--- src/rtl/mod_counter.sv ---
// Up/down modulo-MODULUS counter with count inhibit and a terminal-count output for cascading.
// Define MOD_COUNTER_LOAD_EN to add the synchronous load port LD and its data input D.
module mod_counter #(
    parameter int WIDTH   = 4,
    parameter int MODULUS = 10
) (
    input  logic             clk,
    input  logic             r,
    input  logic             EC,
    input  logic             UD,
`ifdef MOD_COUNTER_LOAD_EN
    input  logic             LD,
    input  logic [WIDTH-1:0] D,
`endif
    output logic [WIDTH-1:0] Q,
    output logic             TC
);

    // Reject parameter sets whose count range does not fit the register.
    if (WIDTH < 2 || WIDTH > 16 || MODULUS < 2 || MODULUS > (1 << WIDTH)) begin : g_illegal
        $error("mod_counter: illegal WIDTH/MODULUS combination");
    end

    localparam logic [WIDTH-1:0] QMAX = WIDTH'(MODULUS - 1);

    // Load wins over counting; EC only inhibits counting, never the load.
    always_ff @(posedge clk or posedge r) begin
        if (r) begin
            Q <= '0;
        end
`ifdef MOD_COUNTER_LOAD_EN
        else if (LD) begin
            Q <= (int'(D) >= MODULUS) ? QMAX : D;
        end
`endif
        else if (!EC) begin
            if (UD) begin
                Q <= (Q == QMAX) ? '0 : Q + 1'b1;
            end else begin
                Q <= (Q == '0) ? QMAX : Q - 1'b1;
            end
        end
    end

    assign TC = !EC && (UD ? (Q == QMAX) : (Q == '0));

endmodule

--- config.mk ---
export PLATFORM = ihp-sg13g2
export DESIGN_NAME = mod_counter
export DESIGN_NICKNAME = d
export VERILOG_FILES = /design/src/rtl/mod_counter.sv
export SDC_FILE = /design/constraint.sdc
export NUM_CORES = 1
export LEC_CHECK = 0
export BUFFER_PORTS_ARGS = -buffer_cell sg13g2_buf_2
export CAP_MARGIN = 20
export CORE_AREA = 18 18 81 84
export CTS_BUF_LIST = sg13g2_buf_8
export DETAILED_ROUTE_END_ITERATION = 6
export DIE_AREA = 0 0 99 102
export SLEW_MARGIN = 40
export SYNTH_ARGS = -nofsm -noshare
export SYNTH_HDL_FRONTEND = slang
export SYNTH_SLANG_ARGS = --single-unit
--- constraint.sdc ---
create_clock -name clk -period 0.8 [get_ports clk]
set_input_delay 0 -clock clk [delete_from_list [all_inputs] [get_ports clk]]
set_output_delay 0 -clock clk [all_outputs]
set_load 0.01 [all_outputs]
# == Yosys cells after proc, flatten, opt, wreduce, memory -nomap -nowiden ==
# Cells that the tools add are included.
# op_classes
div_mod_pow,0
addsub,2
n_mux,4
n_eq_ne,1
bitwise_logic,0
shifts,0
magnitude_cmp,0
reduce_logical,3
mul,0
# op_table
op,count
$mux 4,3
$add 4x1->4 const B,1
$eq 4x4->1 const B,1
$logic_not 4->1,1
$sub 4x1->4 const B,1
$logic_and 1x1->1,1
$logic_not 1->1,1
$mux 1,1
# totals
ram_bits,0
mem_count,0
in_bits,4
out_inout_bits,5
word_cells,11
ff_bits,4
latchBits,0
rom_bits,0

# == Depth between registers and ports, before layout ==
# Gate-level depths: netlist (run 1).
# logic_depth
word_depth,3
depth_mapped,5
ltp_nobuf,4

# == Worst setup path after synthesis (run 1) ==
# No wires, ideal clock.
# synth_path
path_type,register -> register
start,register Q[0]
end,register Q[3]
setup_ns,0.128
period_less_slack_ns,0.793
t_required_ns,0.672
path_buffers,0
path_slack_ns,0.007
path_stages_with_launch,5
t_arrival_ns,0.665
cell_sequence,dfrbpq_1 and2_2 and3_1 o21ai_1 o21ai_1
# synth_between
elab_chain_len,3
word_cells_on_any_way,7
classes_between,add/sub (2); eq/ne (1); mux (3); reduce/logical (1)
# synth_lines
item,line_no,source
from (decl),15,"output logic [WIDTH-1:0] Q,"
from (signal assigned),38,Q <= (Q == QMAX) ? '0 : Q + 1'b1;
from (signal assigned),40,Q <= (Q == '0) ? QMAX : Q - 1'b1;
"$sub 4x1->4, or another cell as far along",40,
"$mux 4, on equally long branches","40, 38",
$mux 4 *,37,if (UD) begin
# Mark *: on every way between the ends. The rest lies on a longest branch, timed or not.
# A chain may end at the register's enable or synchronous reset.

# == Worst setup path in the final report (run 1) ==
# Same ends and word-level chain as after synthesis.

==> flow_summary.ini, run 1 <==
[hold_path]
hold_start = EC
hold_path_end = Q[0]
worstHoldPathCells = 2
path_class_of_the_lowest_slack_min_delay_path = in2reg

[placement]
gp_congestion = 0.471
place.detailed.instances = 47
dp_hpwl_microns = 927
portBuffers = 8

[routing]
drt_iter0_drc = 47
route.final.wire_length_microns = 1170
via_count = 301
avgRoutedWirePerCell_microns = 23.3
viasPerCell = 6.02
antenna_violating_nets_post_route = 0
post-route-drc-count = 0
first_pass_iters = 4

[pwr]
power-per-cell-area_nw_per_um2 = 1840
leakagePower_nw = 208
worst_vdd_ir_mv = 5.27

[final_layout]
num_antenna_cells = 0
registers_with_the_most_flip_flops = Q x4
final_core_utilization_pct = 17.9
max_flop_register = Q
final_layout_size_suffix_gt1_share_pct = 46.0
layout.nets = 56
syn_to_final_growth_pct = 40.4
largest_reg_flops = 4
post_layout_nonfiller_instances = 50

[floorplanning]
initial_core_util_pct = 12.8
placeableCoreArea_sq_um = 4010
io_pins = 9
core.rowCount = 17
floorplan.die_area_sq_um = 10100
chipWidth_microns = 99
die_h_microns = 102
tapcells = 0

[sta]
setup_viol_count_final = 0
timing.fmax_mhz = 1330
worst_clock_skew_on_the_final_layout_ns = 0.000337
hold_viol_final = 0
min_period_ns = 0.750
period_share_pct = 93.7
pins_over_their_fanout_limit = 0
timing.slew.headroom_pct = 94.5
setup_tns_final_ns = 0
worst_pin_slew_ns = 0.137
timing.final.max_slew_violations = 0

[global_route]
first_global_vias = 330
grt_max_degree = 9
grt_first_pass_wirelength_microns = 1960
gr-usage-all-layers_pct = 1.85
initial_antenna_violation_count = 0
grt_remaining_overflow = 0

[synth]
register_bit_count_reported_by_yosys = 4
post_synth.cell_area_avg_sq_um = 14.6
synth.area.top_cells = sg13g2_dfrbpq_1, sg13g2_o21ai_1, sg13g2_xnor2_1
synth-warning-count = 1
number_of_instances_in_the_synthesized_netlist = 35
post-synth-top-area-cell = sg13g2_dfrbpq_1
synth_cell_type_count = 16
postSynthNetCount = 39
syn-cell-area_sq_um = 512
synth_largest_type_area_fraction_pct = 38.3
sequential_to_total_area_share_from_yosys_stat_pct = 38.3

[setup_path]
cp_data_required_time_ns = 0.79
rr_worst_depth = 4
critical_path_arrival_ns = 0.74
worstReg2RegEnd = Q[3]
worst-r2r-setup-slack_ns = 0.05
worst_path_class_setup = reg2reg
crit_path_max_fanout = 5
end_kind = register
critical_r2r_launch = Q[0]
timing.critical_path.from_type = register

[cts]
clk_pin_slew_worst_paths_ns = 0.02
worstSkewPairLatency_ns = 0.12
cts.path.max_buffers = 2
cts_hold_repair.buffers = 0
h-tree-depth = 1
post-cts-setup-buffers = 0
cts.sink_count = 4
cts.root.buffer_cell = sg13g2_buf_8
tritoncts = done
cts_inserted_buffers = 3

[run]
cap_violations = 0

[outcome]
result_of_the_run = finished clean
-- per-layer routing --
layer	wire length, microns	up-vias	track usage [%]
Metal3	560	12	2.79
Metal1	-	157	-
Metal2	593	132	4.80
Metal4	13	0	0
Metal5	0	-	0
-- synthesized netlist by cell type --
library cell,number
sg13g2_a21o_1,1
sg13g2_a21oi_1,2
sg13g2_a22oi_1,2
sg13g2_and2_2,1
sg13g2_and3_1,1
sg13g2_buf_8,1
sg13g2_dfrbpq_1,4
sg13g2_inv_1,3
sg13g2_nand2b_1,1
sg13g2_nor2_1,2
sg13g2_nor2b_2,1
sg13g2_nor3_1,3
sg13g2_nor3_2,1
sg13g2_o21ai_1,8
sg13g2_or2_1,2
sg13g2_xnor2_1,2
-- cells by family (layout without fill, tap and decap cells) --
kind of cell / Yosys count / in the layout / share of synthesized area (%)
xor gates and xnor gates: 2 / 2 / 5.67
AOI/OAI and AO/OA: 13 / 13 / 24.5
and+or+nand+nor: 12 / 12 / 23.8
buffers and inverters: 4 / 19 / 7.80
DFF: 4 / 4 / 38.3
-- critical path, cell delays in order (launching register included) --
cell and delay, ns:
sg13g2_dfrbpq_2 0.21, sg13g2_and2_2 0.14, sg13g2_and3_1 0.13, sg13g2_o21ai_1 0.07, sg13g2_o21ai_1 0.07
-- report_power, final --
part,internal [mW],switching (mW)
registers,0.405,0.0979
logic,0.252,0.220
clock network,0.274,0.0699
total,0.931,0.387
-- layout by cell type (no fill, tap or decap), drive strengths merged, types with 2 or more instances in the layout --
| master | instances |
|---|---|
| o21ai | 8 |
| xnor2 | 2 |
| dfrbpq | 4 |
| inv | 3 |
| nor3 | 4 |
| a22oi | 2 |
| buf | 16 |
| nor2 | 2 |
| or2 | 2 |
| a21oi | 2 |
-- area by class of cell --
cell class | count | area (sq um)
inverters | 3 | 16.3
repair buffers | 13 | 127
flip-flops and latches | 4 | 201
clock buffers | 3 | 70.8
fillers | 299 | 3290
multi-input cells | 27 | 303
-- metrics by stage --
step,setup WS [ns],hold slack (ns),power [mW],cell area (sq um)
2_1_floorplan,0.00711,0.0836,0.743,512
3_3_place_gp,0.0401,0.186,0.868,597
3_5_place_dp,0.0201,0.191,0.887,597
4_1_cts,0.0106,0.0701,1.25,679
5_1_grt,-0.00163,0.0853,1.41,719
6_report,0.0501,0.0779,1.32,719
-- how the worst max path moves through the flow --
stage / startpoint / to / slack, ns / cells past startpoint
detailed placement: Q[0] / Q[1] / 0.02 / 5
floorplan: Q[0] / Q[3] / 0.007 / 4
finish: Q[0] / Q[3] / 0.05 / 4
global placement: Q[1] / Q[3] / 0.04 / 4
CTS: Q[0] / TC / 0.01 / 5
global route: Q[0] / Q[3] / -0.002 / 4
-- timing repair --
item | CTS | global route
pin swaps | 0 | 1
resized for setup | 3 | 7
setup endpoints to repair | 1 | 3
hold endpoints to repair | 0 | 0
Note: power is estimated with default switching activity, not from simulation.
==> run 2: changes to the inputs <==
GPL_TIMING_DRIVEN = 0   (was default)
HOLD_SLACK_MARGIN = 0.06   (was default)
clock period = 0.95 ns   (was 0.8 ns; I/O delays follow)
==> run 2 against run 1 <==
Via count is 9.3% lower. Clock-buffer cell count unchanged. Setup slack improved by 0.019 ns. First-iteration DRC count down 47%. Critical path depth is 2 higher. Die area unchanged. Non-clock buffer count is 2 lower. Global-route usage fell by 0.23 points. Worst hold slack improved by 0.078 ns. Clock power down 16%. Final area decreased by 5.3%.
==> flow_summary.ini, run 2 (same netlist as run 1, synthesis figures left out) <==
[floorplanning]
core.rowCount = 17
placeableCoreArea_sq_um = 4010
initial_core_util_pct = 12.8
io_pins = 9
floorplan.die_area_sq_um = 10100
chipWidth_microns = 99
die_h_microns = 102
tapcells = 0

[sta]
worst_clock_skew_on_the_final_layout_ns = 0.000971
hold_viol_final = 0
timing.fmax_mhz = 1130
min_period_ns = 0.881
grt_setup_unrepaired = false
timing.final.max_slew_violations = 0
timing.slew.headroom_pct = 92.8
setup_viol_count_final = 0
pins_over_their_fanout_limit = 0
setup_tns_final_ns = 0
postLayoutSetupSlackWorst_ns = 0.0689
period_share_pct = 92.7
worst_pin_slew_ns = 0.181

[final_layout]
syn_to_final_growth_pct = 33.0
layout.nets = 54
largest_reg_flops = 4
final_core_utilization_pct = 17.0
mostFrequentLayoutCells = sg13g2_buf_2, sg13g2_o21ai_1, sg13g2_dfrbpq_1, sg13g2_buf_8
max_flop_register = Q
final_layout_size_suffix_gt1_share_pct = 33.3
post_layout_nonfiller_instances = 48
most_common_library_cell_in_the_layout_ignoring_fill_and_taps = sg13g2_buf_2
num_antenna_cells = 0
registers_with_the_most_flip_flops = Q x4

[cts]
cts.sink_count = 4
worstSkewPairLatency_ns = 0.12
h-tree-depth = 1
cts.root.buffer_cell = sg13g2_buf_8
cts.path.max_buffers = 2
cts_inserted_buffers = 3
clk_pin_slew_worst_paths_ns = 0.02
tritoncts = done

[pwr]
worst_vdd_ir_mv = 4.43
leakagePower_nw = 212
power-per-cell-area_nw_per_um2 = 1530

[setup_path]
crit_path_max_fanout = 8
critical-path-top-delay-family = simple AND/OR/NAND/NOR gates
worstPathBufferInverterCount = 2
cp_data_required_time_ns = 0.94
worst_path_class_setup = reg2reg
worst_path_max_delay_cell = sg13g2_dfrbpq_1
end_kind = register
timing.critical_path.from_type = register
critical_path.most_common_cell = sg13g2_o21ai_1
crit_path_max_incr_delay_ns = 0.18
critical_path_arrival_ns = 0.87
worst-r2r-setup-slack_ns = 0.07
timing.critical_path.cells = buf_8, buf_2, nor3_2, nor2b_2, o21ai_1, o21ai_1

[global_route]
initial_antenna_violation_count = 0
grt_max_degree = 9
grt_remaining_overflow = 0
gr-usage-all-layers_pct = 1.62
grt_first_pass_wirelength_microns = 1640
first_global_vias = 279

[placement]
portBuffers = 8
place.detailed.instances = 44
dp_hpwl_microns = 852
gp_congestion = 0.470
dp_slack_ns = 0.0475

[routing]
first_pass_iters = 4
avgRoutedWirePerCell_microns = 22.6
via_count = 273
route.final.wire_length_microns = 1080
antenna_violating_nets_post_route = 0
drt_iter0_drc = 25
viasPerCell = 5.69
post-route-drc-count = 0

[run]
cap_violations = 0

[outcome]
result_of_the_run = finished clean

[hold_path]
path_class_of_the_lowest_slack_min_delay_path = in2async
-- run 2: worst reg2reg max path: stages (launching register included) --
cell	delay, ns
sg13g2_dfrbpq_1	0.18
sg13g2_buf_8	0.08
sg13g2_buf_2	0.11
sg13g2_nor3_2	0.12
sg13g2_nor2b_2	0.13
sg13g2_o21ai_1	0.06
sg13g2_o21ai_1	0.07
-- run 2: worst paths after layout --
path,start,cells after the start,to
hold / removal,r,2,Q[0]
hold reg to reg,Q[0],1,Q[0]
max in group asynchronous,r,2,Q[2]
setup / recovery,Q[1],6,Q[3]
setup reg to reg,Q[1],6,Q[3]
min in group clk,UD,4,Q[2]
-- run 2: through the flow --
step           total power, mW  instance area (sq um)  hold slack (ns)
6_report                  1.04                    680            0.156
5_1_grt                   1.11                    680            0.164
4_1_cts                   1.05                    679            0.158
3_5_place_dp             0.749                    591            0.180
3_3_place_gp             0.732                    584            0.178
2_1_floorplan            0.625                    512           0.0836
-- run 2: per-layer routing --
| layer | vias to the layer above | global-route usage [%] | wire length, microns |
|---|---|---|---|
| Metal4 | 0 | 0 | 31 |
| Metal3 | 7 | 2.79 | 525 |
| Metal1 | 151 | - | - |
| Metal2 | 115 | 3.76 | 526 |
| Metal5 | - | 0 | 0 |
-- run 2: cell type report --
cell class	count	area (sq um)
fill	298	3330
multi-input combinational	27	276
sequential	4	196
timing repair buffer	10	98.0
clock buffer	3	70.8
buffer	1	23.6
inverter	3	16.3
-- run 2: repair_timing --
action,4_1_cts,5_1_grt
endpoints found under the setup margin,0,2
gates resized for setup,0,1
endpoints found under the hold margin,1,0
setup buffers,0,0
hold buffers,1,0
-- run 2: where the power goes --
part	internal (mW)	total (mW)	switching, mW
Sequential	0.330	0.409	0.0793
Combinational	0.186	0.341	0.155
Clock	0.231	0.289	0.0580
==> run 3: changes to the inputs <==
CTS_BUF_LIST = sg13g2_buf_4 sg13g2_buf_8 sg13g2_buf_16   (was sg13g2_buf_8)
GPL_TIMING_DRIVEN = default   (was 0)
==> run 3 against run 2 <==
Die area unchanged. Clock power decreased by 46%. Clock skew decreased by 0.00062 ns. Sequential power increased by 5.4%. Non-clock buffer count decreased by 1. Critical path depth decreased by 2. Setup slack improved by 0.047 ns. Via count decreased by 1.8%. Global-route usage increased by 0.052 points. Largest power group unchanged.
==> flow_summary.ini, run 3 (same netlist as run 1, synthesis figures left out) <==
[outcome]
result_of_the_run = finished clean

[sta]
min_period_ns = 0.834
timing.fmax_mhz = 1200
period_share_pct = 87.8
setup_tns_final_ns = 0
timing.hold.ws_ns = 0.115
timing.slew.headroom_pct = 93.4
grt_setup_unrepaired = false
worst_clock_skew_on_the_final_layout_ns = 0.000349
worst_pin_slew_ns = 0.165
timing.final.max_slew_violations = 0
setup_viol_count_final = 0
hold_viol_final = 0
pins_over_their_fanout_limit = 0
postLayoutSetupSlackWorst_ns = 0.116

[final_layout]
max_flop_register = Q
registers_with_the_most_flip_flops = Q x4
final_layout_size_suffix_gt1_share_pct = 31.9
post_layout_nonfiller_instances = 47
layout.nets = 53
largest_reg_flops = 4
num_antenna_cells = 0
mostFrequentLayoutCells = sg13g2_o21ai_1, sg13g2_buf_2
syn_to_final_growth_pct = 23.0

[routing]
drt_iter0_drc = 37
avgRoutedWirePerCell_microns = 22.0
post-route-drc-count = 0
via_count = 268
antenna_violating_nets_post_route = 0
viasPerCell = 5.70
route.final.wire_length_microns = 1030
first_pass_iters = 4

[setup_path]
worstReg2RegEnd = Q[3]
timing.critical_path.from_type = register
crit_path_max_fanout = 8
critical_r2r_launch = Q[0]
worst_path_max_delay_cell = sg13g2_dfrbpq_2
timing.critical_path.depth = 4
end_kind = output pin
cp_data_required_time_ns = 0.95
crit_path_end = TC
worst_path_class_setup = reg2out
crit_path_max_incr_delay_ns = 0.23
worst-r2r-setup-slack_ns = 0.16
rr_worst_depth = 4
critical_path_arrival_ns = 0.83
worstPathBufferInverterCount = 1
timing.critical_path.cells = and2_2, a21oi_1, nor3_1, buf_2
critical_path.startpoint = Q[0]
critical-path-top-delay-family = simple AND/OR/NAND/NOR gates

[global_route]
initial_antenna_violation_count = 0
gr-usage-all-layers_pct = 1.67
grt_first_pass_wirelength_microns = 1760
grt_max_degree = 9
first_global_vias = 301
grt_remaining_overflow = 0

[placement]
place.detailed.instances = 43
dp_slack_ns = 0.104
portBuffers = 8
gp_congestion = 0.470

[pwr]
cellInternalPower_mw = 0.597
pwr-share-clk_pct = 18.0
worst_vdd_ir_mv = 3.30
power.share.sequential_pct = 49.7
combinationalPowerShare_pct = 32.3
leakagePower_nw = 212
power-per-cell-area_nw_per_um2 = 1370
power.switching_mw = 0.268
power.switching_fraction_pct = 30.9

[hold_path]
path_class_of_the_lowest_slack_min_delay_path = in2async

[cts]
cts.sink_count = 4
h-tree-depth = 1
worstSkewPairLatency_ns = 0.15
cts.path.max_buffers = 2
clk_pin_slew_worst_paths_ns = 0.03
tritoncts = done
cts.root.buffer_cell = sg13g2_buf_4
cts_inserted_buffers = 3

[floorplanning]
initial_core_util_pct = 12.8
io_pins = 9
tapcells = 0
placeableCoreArea_sq_um = 4010
chipWidth_microns = 99
floorplan.die_area_sq_um = 10100
core.rowCount = 17
die_h_microns = 102

[run]
cap_violations = 0
run 3: worst register-to-register path, stage delays in order, from the launching register on:
cell and delay (ns):
sg13g2_dfrbpq_2 0.23, sg13g2_and2_2 0.15, sg13g2_and3_1 0.14, sg13g2_o21ai_1 0.07, sg13g2_o21ai_1 0.07
run 3: how the worst min path moves through the flow:
stage | endpoint | cells after the start | from
CTS | Q[1] | 2 | r
finish | Q[0] | 2 | r
global placement | Q[0] | 2 | EC
global route | Q[0] | 2 | r
detailed placement | Q[0] | 2 | EC
floorplan | Q[0] | 1 | EC
run 3: final cells by class:
class | count | area [sq um]
Fill cell | 303 | 3380
Timing Repair Buffer | 10 | 96.2
Sequential cell | 4 | 198
Multi-Input combinational cell | 27 | 276
Clock buffer | 3 | 43.5
Inverter | 3 | 16.3
run 3: timing repair:
action / 4_1_cts / 5_1_grt
setup buffers: 0 / 0
hold endpoints to repair: 1 / 0
resized for setup: 0 / 1
endpoints found under the setup margin: 0 / 1
hold buffers: 1 / 0
run 3: through the flow:
stage,utilization (%),cell area [sq um],total power [mW]
floorplan,-,512,0.625
global placement,14.2,568,0.701
detailed placement,14.2,568,0.710
CTS,15.7,628,0.873
global route,15.7,630,0.949
finish,15.7,630,0.865
run 3: per-layer routing:
metal	share of wire, %	routed length (microns)	up-vias	global-route usage, %
Metal1	-	-	149	-
Metal5	0	0	-	0
Metal2	47	481	110	3.62
Metal4	2.0	21	0	0
Metal3	51	530	9	3.08
run 3: power by group through the flow:
stage / Combinational (mW) / Sequential [mW] / Clock (mW)
detailed placement: 0.281 / 0.429 / 0
global route: 0.324 / 0.444 / 0.181
floorplan: 0.219 / 0.406 / 0
finish: 0.280 / 0.431 / 0.155
global placement: 0.276 / 0.425 / 0
CTS: 0.284 / 0.427 / 0.162
